==> config.mk <==
export PLATFORM = asap7
export DESIGN_NAME = zic_irq_gateway
export DESIGN_NICKNAME = d
export VERILOG_FILES = /design/src/rtl/zic_irq_gateway.sv
export SDC_FILE = /design/constraint.sdc
export NUM_CORES = 1
export LEC_CHECK = 0
export BUFFER_PORTS_ARGS = -buffer_cell BUFx3_ASAP7_75t_R
export CORE_AREA = 1.5 1.5 13.7 13.9
export CORNER = TC
export CTS_CLUSTER_DIAMETER = 10
export DETAILED_ROUTE_END_ITERATION = 8
export DIE_AREA = 0 0 15.2 15.4
export PLACE_DENSITY = 0.94
export SYNTH_ARGS = -nofsm -noshare
export SYNTH_HDL_FRONTEND = slang
export SYNTH_SLANG_ARGS = --single-unit
==> constraint.sdc <==
# times in ps, capacitances in fF
create_clock -name zic_clk -period 810 [get_ports zic_clk]
set_clock_uncertainty 10 [all_clocks]
set_input_delay 81 -clock zic_clk [delete_from_list [all_inputs] [get_ports zic_clk]]
set_output_delay 81 -clock zic_clk [all_outputs]
set_load 3 [all_outputs]
==> src/rtl/zic_irq_gateway.sv <==
`default_nettype none
// ============================================================================
//  Module   : zic_irq_gateway
//  Purpose  : External-interrupt gateway for the ZIC. Each line is gated by
//             its enable, captured either as a level (non-sticky) or as a
//             rising edge (sticky until acknowledged by ID), and a
//             fixed-priority selector presents the ID of the lowest-index
//             pending line to the core.
//  Config   : `define ZIC_IRQ_SYNC_EN to insert a 2-flop synchronizer on
//             every irq_in line. This raises input-to-output latency from
//             1 to 3 cycles. Without it, irq_in must already be synchronous
//             to zic_clk.
//  Ports    :
//    zic_clk                    in   block clock
//    zic_rst                    in   synchronous active-high reset
//    wdt_reset_i                in   watchdog soft reset, same effect as zic_rst
//    irq_in[NUM_IRQ]            in   external interrupt lines
//    interrupt_enable_i         in   per-line enable
//    irq_edge_mode_i            in   per-line mode, 1 = rising edge, 0 = level
//    ack_in                     in   one-cycle acknowledge strobe
//    ack_id[ID_W]               in   ID being acknowledged
//    interrupt_pending_o        out  registered pending bank
//    interrupt_pending_valid_o  out  pending bank valid (1 after reset release)
//    irq_req_o                  out  any line pending
//    irq_id_o[ID_W]             out  ID of the lowest-index pending line, else 0
//  Revision : 1.0  initial parametrised release
// ============================================================================
module zic_irq_gateway #(
  parameter int NUM_IRQ = 48,
  parameter int ID_BASE = 16,
  parameter int ID_W    = 8
) (
  input  logic               zic_clk,
  input  logic               zic_rst,
  input  logic               wdt_reset_i,
  input  logic [NUM_IRQ-1:0] irq_in,
  input  logic [NUM_IRQ-1:0] interrupt_enable_i,
  input  logic [NUM_IRQ-1:0] irq_edge_mode_i,
  input  logic               ack_in,
  input  logic [ID_W-1:0]    ack_id,
  output logic [NUM_IRQ-1:0] interrupt_pending_o,
  output logic               interrupt_pending_valid_o,
  output logic               irq_req_o,
  output logic [ID_W-1:0]    irq_id_o
);

  // --------------------------------------------------------------------------
  // Parameter legality: every line ID must fit in ID_W bits.
  // --------------------------------------------------------------------------
  localparam longint MAX_ID  = longint'(ID_BASE) + longint'(NUM_IRQ) - 64'sd1;
  localparam longint ID_SPAN = 64'sd1 <<< ID_W;

  generate
    if (NUM_IRQ < 1 || NUM_IRQ > 64) begin : g_num_irq_err
      $error("zic_irq_gateway: NUM_IRQ must be in 1..64");
    end
    if (MAX_ID >= ID_SPAN) begin : g_id_width_err
      $error("zic_irq_gateway: ID_BASE+NUM_IRQ-1 does not fit in ID_W bits");
    end
  endgenerate

  // Both reset sources have identical effect on every flop in the block.
  logic blk_rst;
  assign blk_rst = zic_rst | wdt_reset_i;

  // --------------------------------------------------------------------------
  // Sampled input s
  // --------------------------------------------------------------------------
  logic [NUM_IRQ-1:0] s;

`ifdef ZIC_IRQ_SYNC_EN
  logic [NUM_IRQ-1:0] sync1_q;
  logic [NUM_IRQ-1:0] sync2_q;

  always_ff @(posedge zic_clk) begin
    if (blk_rst) begin
      sync1_q <= '0;
      sync2_q <= '0;
    end else begin
      sync1_q <= irq_in;
      sync2_q <= sync1_q;
    end
  end

  assign s = sync2_q;
`else
  assign s = irq_in;
`endif

  // --------------------------------------------------------------------------
  // Edge history. Tracks s every cycle regardless of enable, so enabling a
  // line that is already steady high does not manufacture a rise. Cleared by
  // reset, so a line high across reset release yields exactly one rise.
  // --------------------------------------------------------------------------
  logic [NUM_IRQ-1:0] s_prev_q;
  logic [NUM_IRQ-1:0] rise;

  always_ff @(posedge zic_clk) begin
    if (blk_rst) begin
      s_prev_q <= '0;
    end else begin
      s_prev_q <= s;
    end
  end

  assign rise = s & ~s_prev_q;

  // --------------------------------------------------------------------------
  // Per-line acknowledge decode and pending next state.
  // IDs outside the gateway's range match no line and are ignored.
  // --------------------------------------------------------------------------
  logic [NUM_IRQ-1:0] hit;
  logic [NUM_IRQ-1:0] pending_q;
  logic [NUM_IRQ-1:0] pending_d;

  generate
    for (genvar i = 0; i < NUM_IRQ; i++) begin : g_line
      localparam logic [ID_W-1:0] LINE_ID = ID_W'(ID_BASE + i);

      assign hit[i] = ack_in && (ack_id == LINE_ID);

      // Edge mode: a rise in the ack cycle wins, so a new edge is never lost.
      // Level mode: pending simply follows the line, masked in the ack cycle.
      assign pending_d[i] = !interrupt_enable_i[i] ? 1'b0 :
                            irq_edge_mode_i[i]     ? (rise[i] | (pending_q[i] & ~hit[i])) :
                                                     (s[i] & ~hit[i]);
    end
  endgenerate

  // --------------------------------------------------------------------------
  // Request and fixed-priority ID, computed from the pending next state so
  // they are registered in the same cycle as the pending bank.
  // --------------------------------------------------------------------------
  logic            irq_req_d;
  logic [ID_W-1:0] irq_id_d;

  always_comb begin
    irq_req_d = |pending_d;
    irq_id_d  = '0;
    // Scan high to low so the lowest set index is the last one written.
    for (int i = NUM_IRQ - 1; i >= 0; i--) begin
      if (pending_d[i]) begin
        irq_id_d = ID_W'(ID_BASE + i);
      end
    end
  end

  // --------------------------------------------------------------------------
  // Output registers
  // --------------------------------------------------------------------------
  logic            valid_q;
  logic            irq_req_q;
  logic [ID_W-1:0] irq_id_q;

  always_ff @(posedge zic_clk) begin
    if (blk_rst) begin
      pending_q <= '0;
      valid_q   <= 1'b0;
      irq_req_q <= 1'b0;
      irq_id_q  <= '0;
    end else begin
      pending_q <= pending_d;
      valid_q   <= 1'b1;
      irq_req_q <= irq_req_d;
      irq_id_q  <= irq_id_d;
    end
  end

  assign interrupt_pending_o       = pending_q;
  assign interrupt_pending_valid_o = valid_q;
  assign irq_req_o                 = irq_req_q;
  assign irq_id_o                  = irq_id_q;

endmodule
`default_nettype wire

# Yosys cells after proc, flatten, opt, wreduce, memory -nomap -nowiden
# Index checks and enable logic that the tools add are counted.
dict set report totals {
  in_bits 156
  register_bits 106
  out_inout_bits 58
  wordCells 454
}
dict set report op_classes {
  n_eq_ne 48
  n_mux 145
  n_bitwise 195
  reduce_logical 55
}
# operator n
set ops {}
lappend ops {{8-bit by 6-bit == test with 1-bit output (second input constant)} 32}
lappend ops {{6-bit 2-to-1 mux} 32}
lappend ops {{8-bit by 5-bit == test with 1-bit output (second input constant)} 16}
lappend ops {{1-bit 2-to-1 mux} 97}
lappend ops {{1-bit AND} 96}
lappend ops {{48-bit OR reduction} 2}
lappend ops {{5-bit 2-to-1 mux} 16}
lappend ops {{1-bit OR} 49}
lappend ops {{48-bit AND} 1}
lappend ops {{1-bit logical AND} 48}
lappend ops {{1-bit NOT} 48}
lappend ops {{48-bit NOT} 1}
lappend ops {{17-bit OR reduction} 1}
lappend ops {{9-bit OR reduction} 1}
lappend ops {{5-bit OR reduction} 1}
lappend ops {{3-bit OR reduction} 1}
lappend ops {{2-bit OR reduction} 1}

# Depth between registers and ports, before layout
# Gate-level depths: netlist of run 1.
dict set report logic_depth {
  word_depth 55
  ltp_mapped 14
  mapped_depth_nobuf 13
}

# Least setup slack after synthesis of run 1
# OpenSTA, ideal clock, no wires.
dict set report synth_timing {
  path_type {input port to flip-flop}
  start {input port ack_id[6]}
  end {register irq_id_q[1], in the netlist irq_id_o[1]}
  slack_ps 303.0
  setup_ps 5.7
  arrival_time_ps 491.3
  cell_stages 14
  path_buffers 1
  required_time_ps 794.3
  cell_sequence {OR2x2 OR4x2 BUFx6f OA21x2 AO21x1 OA211x2 OA21x2 OA211x2 OA211x2 OA21x2 OA211x2 OA211x2 OA211x2 OA21x2}
}
dict set report synth_via {
  elab_chain_len 53
  word_cells_on_any_way 431
  cone_classes {48 x eq/ne; 142 x mux; 192 x bitwise; 49 x reduce/logical}
}
# element line_no
set synth_rtl {}
lappend synth_rtl {{start, declared} 40} ;# input logic [ID_W-1:0] ack_id,
lappend synth_rtl {{8-bit by 6-bit == test with 1-bit output} 120} ;# assign hit[i] = ack_in && (ack_id == LINE_ID);
lappend synth_rtl {{1-bit logical AND} 120}
lappend synth_rtl {{1-bit NOT} {125, 126}}
lappend synth_rtl {{1-bit AND} 125} ;# irq_edge_mode_i[i] ? (rise[i] | (pending_q[i] & ~hit[i])) :
lappend synth_rtl {{1-bit OR} 125}
lappend synth_rtl {{1-bit 2-to-1 mux} 125}
lappend synth_rtl {{1-bit 2-to-1 mux} 124} ;# assign pending_d[i] = !interrupt_enable_i[i] ? 1'b0 :
lappend synth_rtl {{6-bit 2-to-1 mux (32 in a row)} 142} ;# if (pending_d[i]) begin
lappend synth_rtl {{5-bit 2-to-1 mux (14 in a row)} 142}
lappend synth_rtl {{end signal, assigned} 165} ;# irq_id_q <= irq_id_d;
lappend synth_rtl {{end, declared} 153} ;# logic [ID_W-1:0] irq_id_q;
# Parallel ways exist; a longest one is shown, timed or not.
# A chain may end at the register's enable or synchronous reset.

# Final worst setup path of run 1
# Ends and elaborated chain as after synthesis.

==> results.tsv, run 1 <==
stage	metric	value	unit
finish	Antenna Cells	0	
grt	GRT Residual Overflow	0	
run	Max-Cap Viols	0	
critical_path	Critical Path, Cell by Cell	BUFx3 > OR2x2 > OR4x2 > OR3x1 > AO21x1 > OA211x2 > OA21x2 > OA211x2 > OA211x2 > OA21x2 > OA211x2 > OA211x2 > OA211x2 > OA21x2	
clock_network	Root Driver	BUFx4	
synthesis	area share of the largest cell type after synthesis	37.0	%
floorplan	die area	234	sq um
timing	FMAX	2.11	GHz
synthesis	Cell variety after synth	29	
timing	final setup vio count	0	
finish	fillers	805	
power	Peak VDD IR	0.00105	V
floorplan	num ports	214	
synthesis	count leader, synth	INVx1	
timing	RSZ-0062 raised after global routing	no	
drt	via count	7193	
place	Buffers on Ports	211	
floorplan	Placeable Area	148	sq um
drt	Antenna Violating Nets Remaining	0	
clock_network	clock buffer depth	2	
critical_path	Worst path slowest cell	OR4x2	
synthesis	dominant cells by area after synthesis	DFFHQNx1 37%, AND2x2 11%, INVx1 6.4%	
drt	vias per cell	7.21	
finish	final std cells w/o fill	998	
finish	layout cell share with drive strength beyond 1	44.8	%
synthesis	Post-synth top cells	120 x INVx1, 104 x DFFHQNx1, 100 x AND2x2	
drt	routed wire length per instance	2.21	um
clock_network	total CTS buffers	9	
grt	GR Util M4	5.81	%
finish	area delta synth->final	25.3	%
grt	vias in the first global route	6635	
grt	first-pass GRT wire length	3320	um
timing	final worst-path cycle share	58.4	%
critical_path	Req. time, crit path	864	ps
floorplan	Site Rows	45	
clock_network	postcts setup bufs	0	
finish	multi-input logic area	44.4	sq um
critical_path	Critical Path Max Stage Delay	69	ps
floorplan	Initial Utilization	55.5	%
critical_path	Most Frequent Cell on Critical Path	OA211x2	
grt	M2 Use GR	22.9	%
place	HPWL after detailed placement	1870	um
critical_path	family with the most delay on the worst path	compound AO/OA/AOI/OAI gates	
critical_path	Worst Path Buf+Inv	1	
critical_path	Worst R2R Setup Slack	393	ps
drt	Pre-antenna DRT Iters	4	
run_status	outcome	complete, no violations	
clock_network	CTS clk-pin slew, worst paths	29	ps
drt	Detailed Route WL	2210	um
place	routability cong.	0.586	
timing	post-route minimum period	473	ps
min_path	Tightest Hold Check Type	input port to register	
synthesis	ys flop type	DFFHQNx1	
grt	GRT Total Usage	11.2	%
synthesis	post-synthesis sequential area ratio	37.0	%
synthesis	syn avg cell area	0.116	sq um
finish	nets@finish	1062	
place	Area after DPL	101	sq um
power	Lkg Pwr	0.0932	uW
timing	final max-slew violation count	0	
grt	global route hottest layer	M2	
floorplan	chip height	15.4	um
synthesis	mapped cell area	81.9	sq um
synthesis	warnings from Yosys	1	
critical_path	WS Path Type	input port to register	
critical_path	crit-path max FO	15	
timing	sum of negative setup slack	0	ps
clock_network	CTS H-tree lvls	3	
timing	Worst-Margin Slew	191	ps
synthesis	register bit count reported by yosys	104	
critical_path	Worst setup EP type	register	
drt	drc violations	0	
clock_network	CTS tree	built	
clock_network	post_cts resized	0	
place	placed cells	985	
clock_network	Hold Buf Count CTS	0	
synthesis	post-synth top area cell	DFFHQNx1	
critical_path	crit start category	input port	
finish	Register Area	30.3	sq um
clock_network	Skew-Pair Late Insertion Delay	67	ps
synthesis	FFs w/ async S/R, synth	0	%
grt	M3 Use GR	20.4	%
timing	Hold Violations, Final	0	
synthesis	cell count after synthesis	707	
critical_path	WP data arrival	527	ps
power	Power per Cell Area	3070	mW/mm^2
clock_network	clk sink count	104	
drt	initial drt markers	170	
grt	largest net degree at the start of global routing	80	
floorplan	DIE WIDTH	15.2	um
timing	relative slew slack	40.3	%
finish	final instance area	103	sq um
[placed cells by master, fill, tap and decap left out]
cell type,instances
AND2x2,100
AND3x1,46
AND4x1,8
AND5x1,1
AO21x1,40
AO221x1,3
AO222x2,1
AO22x1,3
AO32x1,31
AOI211x1,2
AOI21x1,19
AOI22x1,4
BUFx3,212
BUFx4,9
BUFx4f,4
DFFHQNx1,104
INVx1,119
INVx2,2
NAND2x1,49
NOR2x1,18
OA211x2,36
OA21x2,24
OA22x2,3
OAI21x1,5
OR2x2,14
OR3x1,29
OR4x1,17
OR4x2,2
OR5x1,1
TIELOx1,2
[registers in the layout, summed over array words and instances, names as in the netlist]
signal / flops
interrupt_pending_valid_o: 1
irq_id_o: 6
irq_req_o: 1
interrupt_pending_o: 48
s_prev_q: 48
[kinds of logic (layout without fill, tap and decap cells)]
| kind of cell | Yosys count | count (layout) | share of synthesized area, % |
|---|---|---|---|
| compound gates | 171 | 171 | 23.1 |
| other cells | 1 | 2 | 0.0534 |
| flops | 104 | 104 | 37.0 |
| buf+inv | 146 | 346 | 8.79 |
| simple gates | 285 | 285 | 31.0 |
[worst register-to-register path, stage by stage, from the launching register on]
cell,delay [ps]
DFFHQNx1,52
OA211x2,34
OA22x2,27
AO21x1,29
OA211x2,35
OA21x2,24
OA211x2,31
OA211x2,32
OA21x2,24
OA211x2,30
OA211x2,32
OA211x2,32
OA21x2,24
[worst paths after layout]
kind | startpoint | to | depth (start not counted)
max | ack_id[6] | irq_id_o[1] | 14
min | interrupt_enable_i[18] | interrupt_pending_o[18] | 2
max reg2reg | s_prev_q[46] | irq_id_o[1] | 12
min reg2reg | interrupt_pending_o[9] | interrupt_pending_o[9] | 3
[final cells by class]
type	count	area share, %
Inverter	121	5.18
Tap cell	90	2.56
Clock buffer	13	1.35
Multi-Input combinational cell	456	43.2
Sequential cell	104	29.5
Tie cell	2	0.0852
Timing Repair Buffer	212	18.1
[report_power, final]
part           switching (uW)  internal [uW]
sequential               1.39            156
combinational            37.5           43.1
clock                    47.0           29.2
[per-stage QoR]
| stage | util [%] | power (uW) | hold slack [ps] | worst slack (ps) |
|---|---|---|---|---|
| after floorplan | - | 214 | 67.1 | 303 |
| after global placement | 68.6 | 244 | 74.8 | 273 |
| after detailed placement | 68.6 | 244 | 75.1 | 270 |
| after CTS | 69.5 | 314 | 13.9 | 340 |
| after global routing | 69.5 | 322 | 11.1 | 334 |
| final | 69.5 | 315 | 14.3 | 337 |
[layer usage]
metal	part of all wire (%)	wire, um	up-vias
M5	8.2	181	6
M6	0	0	6
M3	44	962	570
M2	32	711	3681
M4	16	354	135
M1	-	-	2795
M7	0	0	-
(Power assumes the default switching activity.)
==> run 2, diff against run 1 <==
--- a/config.mk
+++ b/config.mk
@@ -6,12 +6,12 @@
 export NUM_CORES = 1
 export LEC_CHECK = 0
 export BUFFER_PORTS_ARGS = -buffer_cell BUFx3_ASAP7_75t_R
-export CORE_AREA = 1.5 1.5 13.7 13.9
+export CORE_AREA = 1.5 1.5 14.9 15.1
 export CORNER = TC
 export CTS_CLUSTER_DIAMETER = 10
 export DETAILED_ROUTE_END_ITERATION = 8
-export DIE_AREA = 0 0 15.2 15.4
-export PLACE_DENSITY = 0.94
+export DIE_AREA = 0 0 16.4 16.6
+export PLACE_DENSITY = 0.84
 export SYNTH_ARGS = -nofsm -noshare
 export SYNTH_HDL_FRONTEND = slang
 export SYNTH_SLANG_ARGS = --single-unit
==> constraint.sdc (replaced) <==
# times in ps, capacitances in fF
create_clock -name zic_clk -period 420 [get_ports zic_clk]
set_clock_uncertainty 10 [all_clocks]
set_input_delay 42 -clock zic_clk [delete_from_list [all_inputs] [get_ports zic_clk]]
set_output_delay 42 -clock zic_clk [all_outputs]
set_load 3 [all_outputs]
==> run 2 against run 1 <==
Critical path depth is the same. Core utilization grew 0.92 points. Largest power group unchanged. Sequential power grew 92%. Largest cell class unchanged. Via count grew 18%. Sequential share of layout area shrank 5.2 points. Clock-buffer cell count is the same. Worst setup slack lost 330 ps.
==> results.tsv, run 2 (same netlist as run 1, synthesis figures left out) <==
stage	metric	value	unit	change
clock_network	clk sink count	104		unchanged
drt	M3 WL	1290	um	was 962 um
clock_network	CTS tree	built		unchanged
finish	area delta synth->final	51.8	%	was 25.3%
drt	routed wire length per instance	2.10	um	was 2.21 um
finish	most common cell after layout, fill and taps aside	BUFx3		unchanged
critical_path	Critical Path Max Stage Delay	57	ps	was 69 ps
clock_network	Root Driver	BUFx4		unchanged
critical_path	WS Path Type	input port to register		unchanged
grt	vias in the first global route	8296		was 6,635
timing	relative slew slack	50.0	%	was 40.3%
grt	first-pass GRT wire length	4050	um	was 3320 um
drt	WL M4	414	um	was 354 um
place	Buffers on Ports	211		unchanged
drt	Detailed Route WL	2680	um	was 2210 um
grt	GRT Residual Overflow	0		unchanged
timing	final max-slew violation count	0		unchanged
timing	worst hold margin	5.55	ps	was 14.3 ps
drt	initial drt markers	170		unchanged
floorplan	die area	272	sq um	was 234 sq um
place	routability cong.	0.594		was 0.586
floorplan	Site Rows	49		was 45
power	Lkg Pwr	0.120	uW	was 0.0932 uW
grt	largest net degree at the start of global routing	62		was 80
drt	Pre-antenna DRT Iters	4		unchanged
run_status	outcome	complete, no violations		unchanged
floorplan	Initial Utilization	46.4	%	was 55.5%
drt	vias per cell	6.66		was 7.21
finish	Antenna Cells	0		unchanged
run	Max-Cap Viols	0		unchanged
critical_path	Worst setup EP type	register		unchanged
clock_network	Skew-Pair Late Insertion Delay	69	ps	was 67 ps
finish	nets@finish	1327		was 1,062
clock_network	CTS clk-pin slew, worst paths	29	ps	about the same
critical_path	Critical Path, Cell by Cell	BUFx3 > OR2x2 > OR4x2 > OA211x2 > AO22x1 > AO21x1 > OA21x2 > OA211x2 > OA211x2 > OA21x2 > OA211x2 > OA211x2 > OA211x2 > OA21x2		was BUFx3 > OR2x2 > OR4x2 > OR3x1 > AO21x1 > OA211x2 > OA21x2 > OA211x2 > OA211x2 > OA21x2 > OA211x2 > OA211x2 > OA211x2 > OA21x2
floorplan	Placeable Area	176	sq um	was 148 sq um
clock_network	total CTS buffers	9		unchanged
timing	final worst-path cycle share	98.9	%	
timing	Worst-Margin Slew	160	ps	was 191 ps
timing	final setup vio count	0		unchanged
drt	via count	8481		was 7,193
floorplan	chip height	16.6	um	was 15.4 um
drt	drc violations	0		unchanged
floorplan	num ports	214		unchanged
critical_path	Worst path slowest cell	OR4x2		unchanged
min_path	Tightest Hold Check Type	input port to register		unchanged
power	Power per Cell Area	5520	mW/mm^2	was 3070 mW/mm^2
critical_path	crit start category	input port		unchanged
critical_path	Req. time, crit path	476	ps	was 864 ps
place	HPWL after detailed placement	2010	um	was 1870 um
drt	wl on M2	826	um	was 711 um
critical_path	crit-path max FO	7		was 15
power	Peak VDD IR	0.00221	V	was 0.00105 V
finish	highest-count cells in the layout ignoring fill and taps	294 x BUFx3, 178 x BUFx2, 119 x INVx1, 104 x DFFHQNx1, 100 x AND2x2		was 212 x BUFx3, 119 x INVx1, 104 x DFFHQNx1, 100 x AND2x2, 49 x NAND2x1
drt	Antenna Violating Nets Remaining	0		unchanged
timing	FMAX	2.41	GHz	
critical_path	Worst R2R Setup Slack	6	ps	was 393 ps
clock_network	CTS H-tree lvls	3		unchanged
timing	post-route minimum period	415	ps	
power	Tot Pwr	686	uW	was 315 uW
floorplan	DIE WIDTH	16.4	um	was 15.2 um
grt	GRT Total Usage	11.6	%	was 11.2%
critical_path	WP data arrival	471	ps	was 527 ps
critical_path	Most Frequent Cell on Critical Path	OA211x2		unchanged
timing	Hold Violations, Final	0		unchanged
finish	layout cell share with drive strength beyond 1	57.4	%	was 44.8%
clock_network	clock buffer depth	2		unchanged
[run 2: worst max-delay path: cells and delay by family]
family	cells	cell delay [ps]
simple gates	2	86
compound gates	11	325
buf+inv	1	15
[run 2: cell type report]
cell class	instances	area [sq um]
tie	2	0.0875
clock buffer	13	1.66
inverter	121	5.32
tap	98	2.86
fill	810	52.1
sequential	104	30.3
timing repair buffer	476	39.4
multi-input combinational	457	44.5
clock inverter	3	0.248
[run 2: report_power, final]
part           switching, uW  leakage (uW)  total (uW)  internal [uW]
sequential              2.88        0.0232         304            302
combinational           86.2        0.0944         204            118
clock                    101       0.00241         178           76.9
[run 2: per-stage QoR]
step                      std cells  utilization [%]  setup slack, ps  area (sq um)  setup TNS [ps]
after floorplan                 708                -            -46.9          82.0           -82.1
after global placement         1078             61.9            -71.3           109            -259
after detailed placement       1078             61.9            -73.4           109            -270
after CTS                      1271             70.3             3.31           124               0
after global routing           1274             70.5           -0.285           124          -0.285
final                          1274             70.5             4.75           124               0
[run 2: timing repair]
action / 4_1_cts / 5_1_grt
hold buffers: 177 / 0
pin swaps: 1 / 1
setup buffers: 0 / 2
resized for setup: 0 / 1
gates cloned: 0 / 1
endpoints found under the hold margin: 84 / 0
setup endpoints to repair: 1 / 1
[run 2: per-layer routing]
metal  GRT usage (%)  up-vias
M7                 0        -
M6                 0        0
M5              4.47        2
M4              5.23      147
M3              23.7      685
M2              23.0     4316
M1                 -     3331
[run 2: path summary, 6_finish.rpt]
path | startpoint | to | depth (start not counted)
worst min-delay path | interrupt_enable_i[43] | interrupt_pending_o[43] | 4
worst max-delay path | ack_id[6] | irq_id_o[1] | 14
worst min register to register | interrupt_pending_o[13] | interrupt_pending_o[13] | 3
worst max register to register | interrupt_pending_o[46] | irq_id_o[1] | 13
==> run 3, diff against run 2 <==
--- a/config.mk
+++ b/config.mk
@@ -11,7 +11,7 @@
 export CTS_CLUSTER_DIAMETER = 10
 export DETAILED_ROUTE_END_ITERATION = 8
 export DIE_AREA = 0 0 16.4 16.6
-export PLACE_DENSITY = 0.84
+export PLACE_DENSITY = 0.77
 export SYNTH_ARGS = -nofsm -noshare
 export SYNTH_HDL_FRONTEND = slang
 export SYNTH_SLANG_ARGS = --single-unit
==> run 3 against run 2 <==
Global-route usage decreased by 0.36 points. Sequential power about the same. Clock-buffer cell count up 1. Clock power about the same. Non-clock buffer count fell by 5. Cell count shrank 0.39%. Fmax is 0.28% higher. Register-to-register slack about the same. Die area is the same. Critical endpoint unchanged. Largest cell class unchanged.
==> results.tsv, run 3 (same netlist as run 1, synthesis figures left out) <==
stage	metric	value	unit	change
finish	Antenna Cells	0		unchanged
critical_path	Most Frequent Cell on Critical Path	OA211x2		unchanged
critical_path	Worst R2R Setup Slack	6	ps	about the same
power	Peak VDD IR	0.00203	V	was 0.00221 V
finish	highest-count cells in the layout ignoring fill and taps	291 x BUFx3, 176 x BUFx2, 119 x INVx1, 104 x DFFHQNx1, 100 x AND2x2		was 294 x BUFx3, 178 x BUFx2, 119 x INVx1, 104 x DFFHQNx1, 100 x AND2x2
clock_network	clk sink count	104		unchanged
clock_network	Root Driver	BUFx4		unchanged
finish	final std cells w/o fill	1269		was 1,274
power	Sw Ratio	27.7	%	about the same
critical_path	Crit. Startpoint	ack_id[7]		was ack_id[6]
drt	drc violations	0		unchanged
power	Pint	493	uW	was 496 uW
timing	final setup vio count	0		unchanged
power	Power per Cell Area	5510	mW/mm^2	was 5520 mW/mm^2
floorplan	Site Rows	49		unchanged
clock_network	CTS clk-pin slew, worst paths	30	ps	was 29 ps
power	net switching power	189	uW	was 190 uW
drt	Detailed Route WL	2610	um	was 2680 um
drt	Pre-antenna DRT Iters	4		unchanged
timing	final worst-path cycle share	98.6	%	was 98.9%
power	power share of the clock group	25.8	%	was 25.9%
finish	fillers	872		was 810
power	Comb pwr share	29.6	%	was 29.7%
grt	vias in the first global route	7973		was 8,296
critical_path	Critical Path Max Stage Delay	55	ps	was 57 ps
finish	multi-input logic area	44.5	sq um	about the same
critical_path	WS Path Type	input port to register		unchanged
power	Reg power frac	44.6	%	was 44.4%
power	Tot Pwr	682	uW	was 686 uW
drt	routed wire length per instance	2.06	um	was 2.10 um
timing	FMAX	2.41	GHz	about the same
place	HPWL after detailed placement	2000	um	was 2010 um
run	Max-Cap Viols	0		unchanged
timing	relative slew slack	56.3	%	was 50.0%
floorplan	DIE WIDTH	16.4	um	unchanged
floorplan	Placeable Area	176	sq um	unchanged
finish	most common cell after layout, fill and taps aside	BUFx3		unchanged
finish	Register Area	30.3	sq um	unchanged
power	Lkg Pwr	0.119	uW	was 0.120 uW
place	routability cong.	0.580		was 0.594
critical_path	Critical Path, Cell by Cell	BUFx3 > OR2x6 > OR4x2 > BUFx3 > OR4x1 > OR2x2 > AO32x1 > NAND2x1 > OA211x2 > OA211x2 > OA21x2 > OA211x2 > OA211x2 > OA211x2 > OA21x2		was BUFx3 > OR2x2 > OR4x2 > OA211x2 > AO22x1 > AO21x1 > OA21x2 > OA211x2 > OA211x2 > OA21x2 > OA211x2 > OA211x2 > OA211x2 > OA21x2
min_path	origin of the worst min-delay path	irq_edge_mode_i[45]		was interrupt_enable_i[43]
critical_path	Req. time, crit path	465	ps	was 476 ps
critical_path	Worst setup EP type	register		unchanged
critical_path	RR Startpoint	s_prev_q[46]		was interrupt_pending_o[46]
drt	vias per cell	6.55		was 6.66
critical_path	crit start category	input port		unchanged
finish	layout cell share with drive strength beyond 1	57.1	%	was 57.4%
clock_network	clock buffer depth	2		unchanged
timing	RSZ-0062 raised after global routing	no		
grt	first-pass GRT wire length	3910	um	was 4050 um
drt	via count	8316		was 8,481
critical_path	crit-path max FO	5		was 7
floorplan	Initial Utilization	46.4	%	unchanged
place	Buffers on Ports	211		unchanged
finish	nets@finish	1322		was 1,327
timing	post-route minimum period	414	ps	was 415 ps
clock_network	CTS H-tree lvls	3		unchanged
drt	initial drt markers	170		unchanged
grt	largest net degree at the start of global routing	51		was 62
critical_path	Reg-to-Reg End	irq_id_o[1]		unchanged
critical_path	Reg2Reg Depth	12		was 13
floorplan	die area	272	sq um	unchanged
timing	Hold Violations, Final	0		unchanged
min_path	hold depth	4		unchanged
drt	Antenna Violating Nets Remaining	0		unchanged
timing	Worst-Margin Slew	140	ps	was 160 ps
place	placed cells	1075		was 1,078
clock_network	total CTS buffers	9		unchanged
floorplan	chip height	16.6	um	unchanged
clock_network	Skew-Pair Late Insertion Delay	68	ps	was 69 ps
clock_network	CTS tree	built		unchanged
run_status	outcome	complete, no violations		unchanged
grt	GRT Residual Overflow	0		unchanged
timing	final max-slew violation count	0		unchanged
grt	GRT Total Usage	11.2	%	was 11.6%
finish	area delta synth->final	51.2	%	was 51.8%
min_path	Worst Hold End	interrupt_pending_o[45]		was interrupt_pending_o[43]
critical_path	Worst path slowest cell	OR4x2		unchanged
floorplan	num ports	214		unchanged
critical_path	WP data arrival	459	ps	was 471 ps
min_path	Tightest Hold Check Type	input port to register		unchanged
run 3: cell count changes in the layout (fill, tap and decap cells not counted), sizes merged:
| cell | delta |
|---|---|
| BUF | -4 |
| INV | -1 |
run 3: timing repair:
| action | CTS | global route |
|---|---|---|
| hold buffers | 176 | 0 |
| resized for setup | 0 | 1 |
| setup buffers | 1 | 0 |
| gates cloned | 0 | 1 |
| endpoints found under the setup margin | 1 | 2 |
| endpoints found under the hold margin | 83 | 0 |
| pin swaps | 1 | 5 |
run 3: critical path, delay by kind of cell:
kind,cells,cell delay (ps)
and+or+nand+nor,5,163
buffers and inverters,2,43
AOI/OAI and AO/OA,8,209
run 3: final cells by class:
class,instances,share of cell area (%)
tap,98,2.31
timing repair buffer,471,31.4
clock inverter,2,0.165
sequential,104,24.5
clock buffer,14,1.35
inverter,121,4.30
multi-input combinational,457,36.0
tie,2,0.0706
run 3: metal layers:
metal  track usage, %  vias up  routed length (um)
M7                  0        -                   0
M6                  0        0                   1
M5               4.47        6                 142
M4               4.74      127                 399
M3               21.8      596                1180
M2               23.8     4266                 882
M1                  -     3321                   -
run 3: worst max path at each step:
stage                             end  slack, ps  depth (start not counted)
after detailed placement  irq_id_o[1]        -75                         15
after global placement    irq_id_o[1]        -72                         15
after global routing      irq_id_o[1]        0.5                         12
after CTS                 irq_id_o[1]          2                         15
final                     irq_id_o[1]          6                         15
after floorplan           irq_id_o[1]        -47                         14
run 3: stage by stage:
step                      hold WS (ps)  TNS [ps]  worst slack [ps]  util, %  instance area [sq um]
after floorplan                   33.9     -82.1             -46.9        -                   82.0
after global placement            50.4      -318             -72.0     61.7                    109
after detailed placement          50.7      -334             -75.2     61.7                    109
after CTS                       0.0188         0              1.85     70.1                    124
after global routing             0.765         0             0.457     70.2                    124
final                             1.69         0              5.92     70.2                    124
run 3: power groups by stage:
stage	Clock, uW	Combinational [uW]	Sequential, uW
after floorplan	0	97.0	317
after global placement	0	171	317
after detailed placement	0	172	317
after CTS	176	199	304
after global routing	184	210	305
final	176	202	304
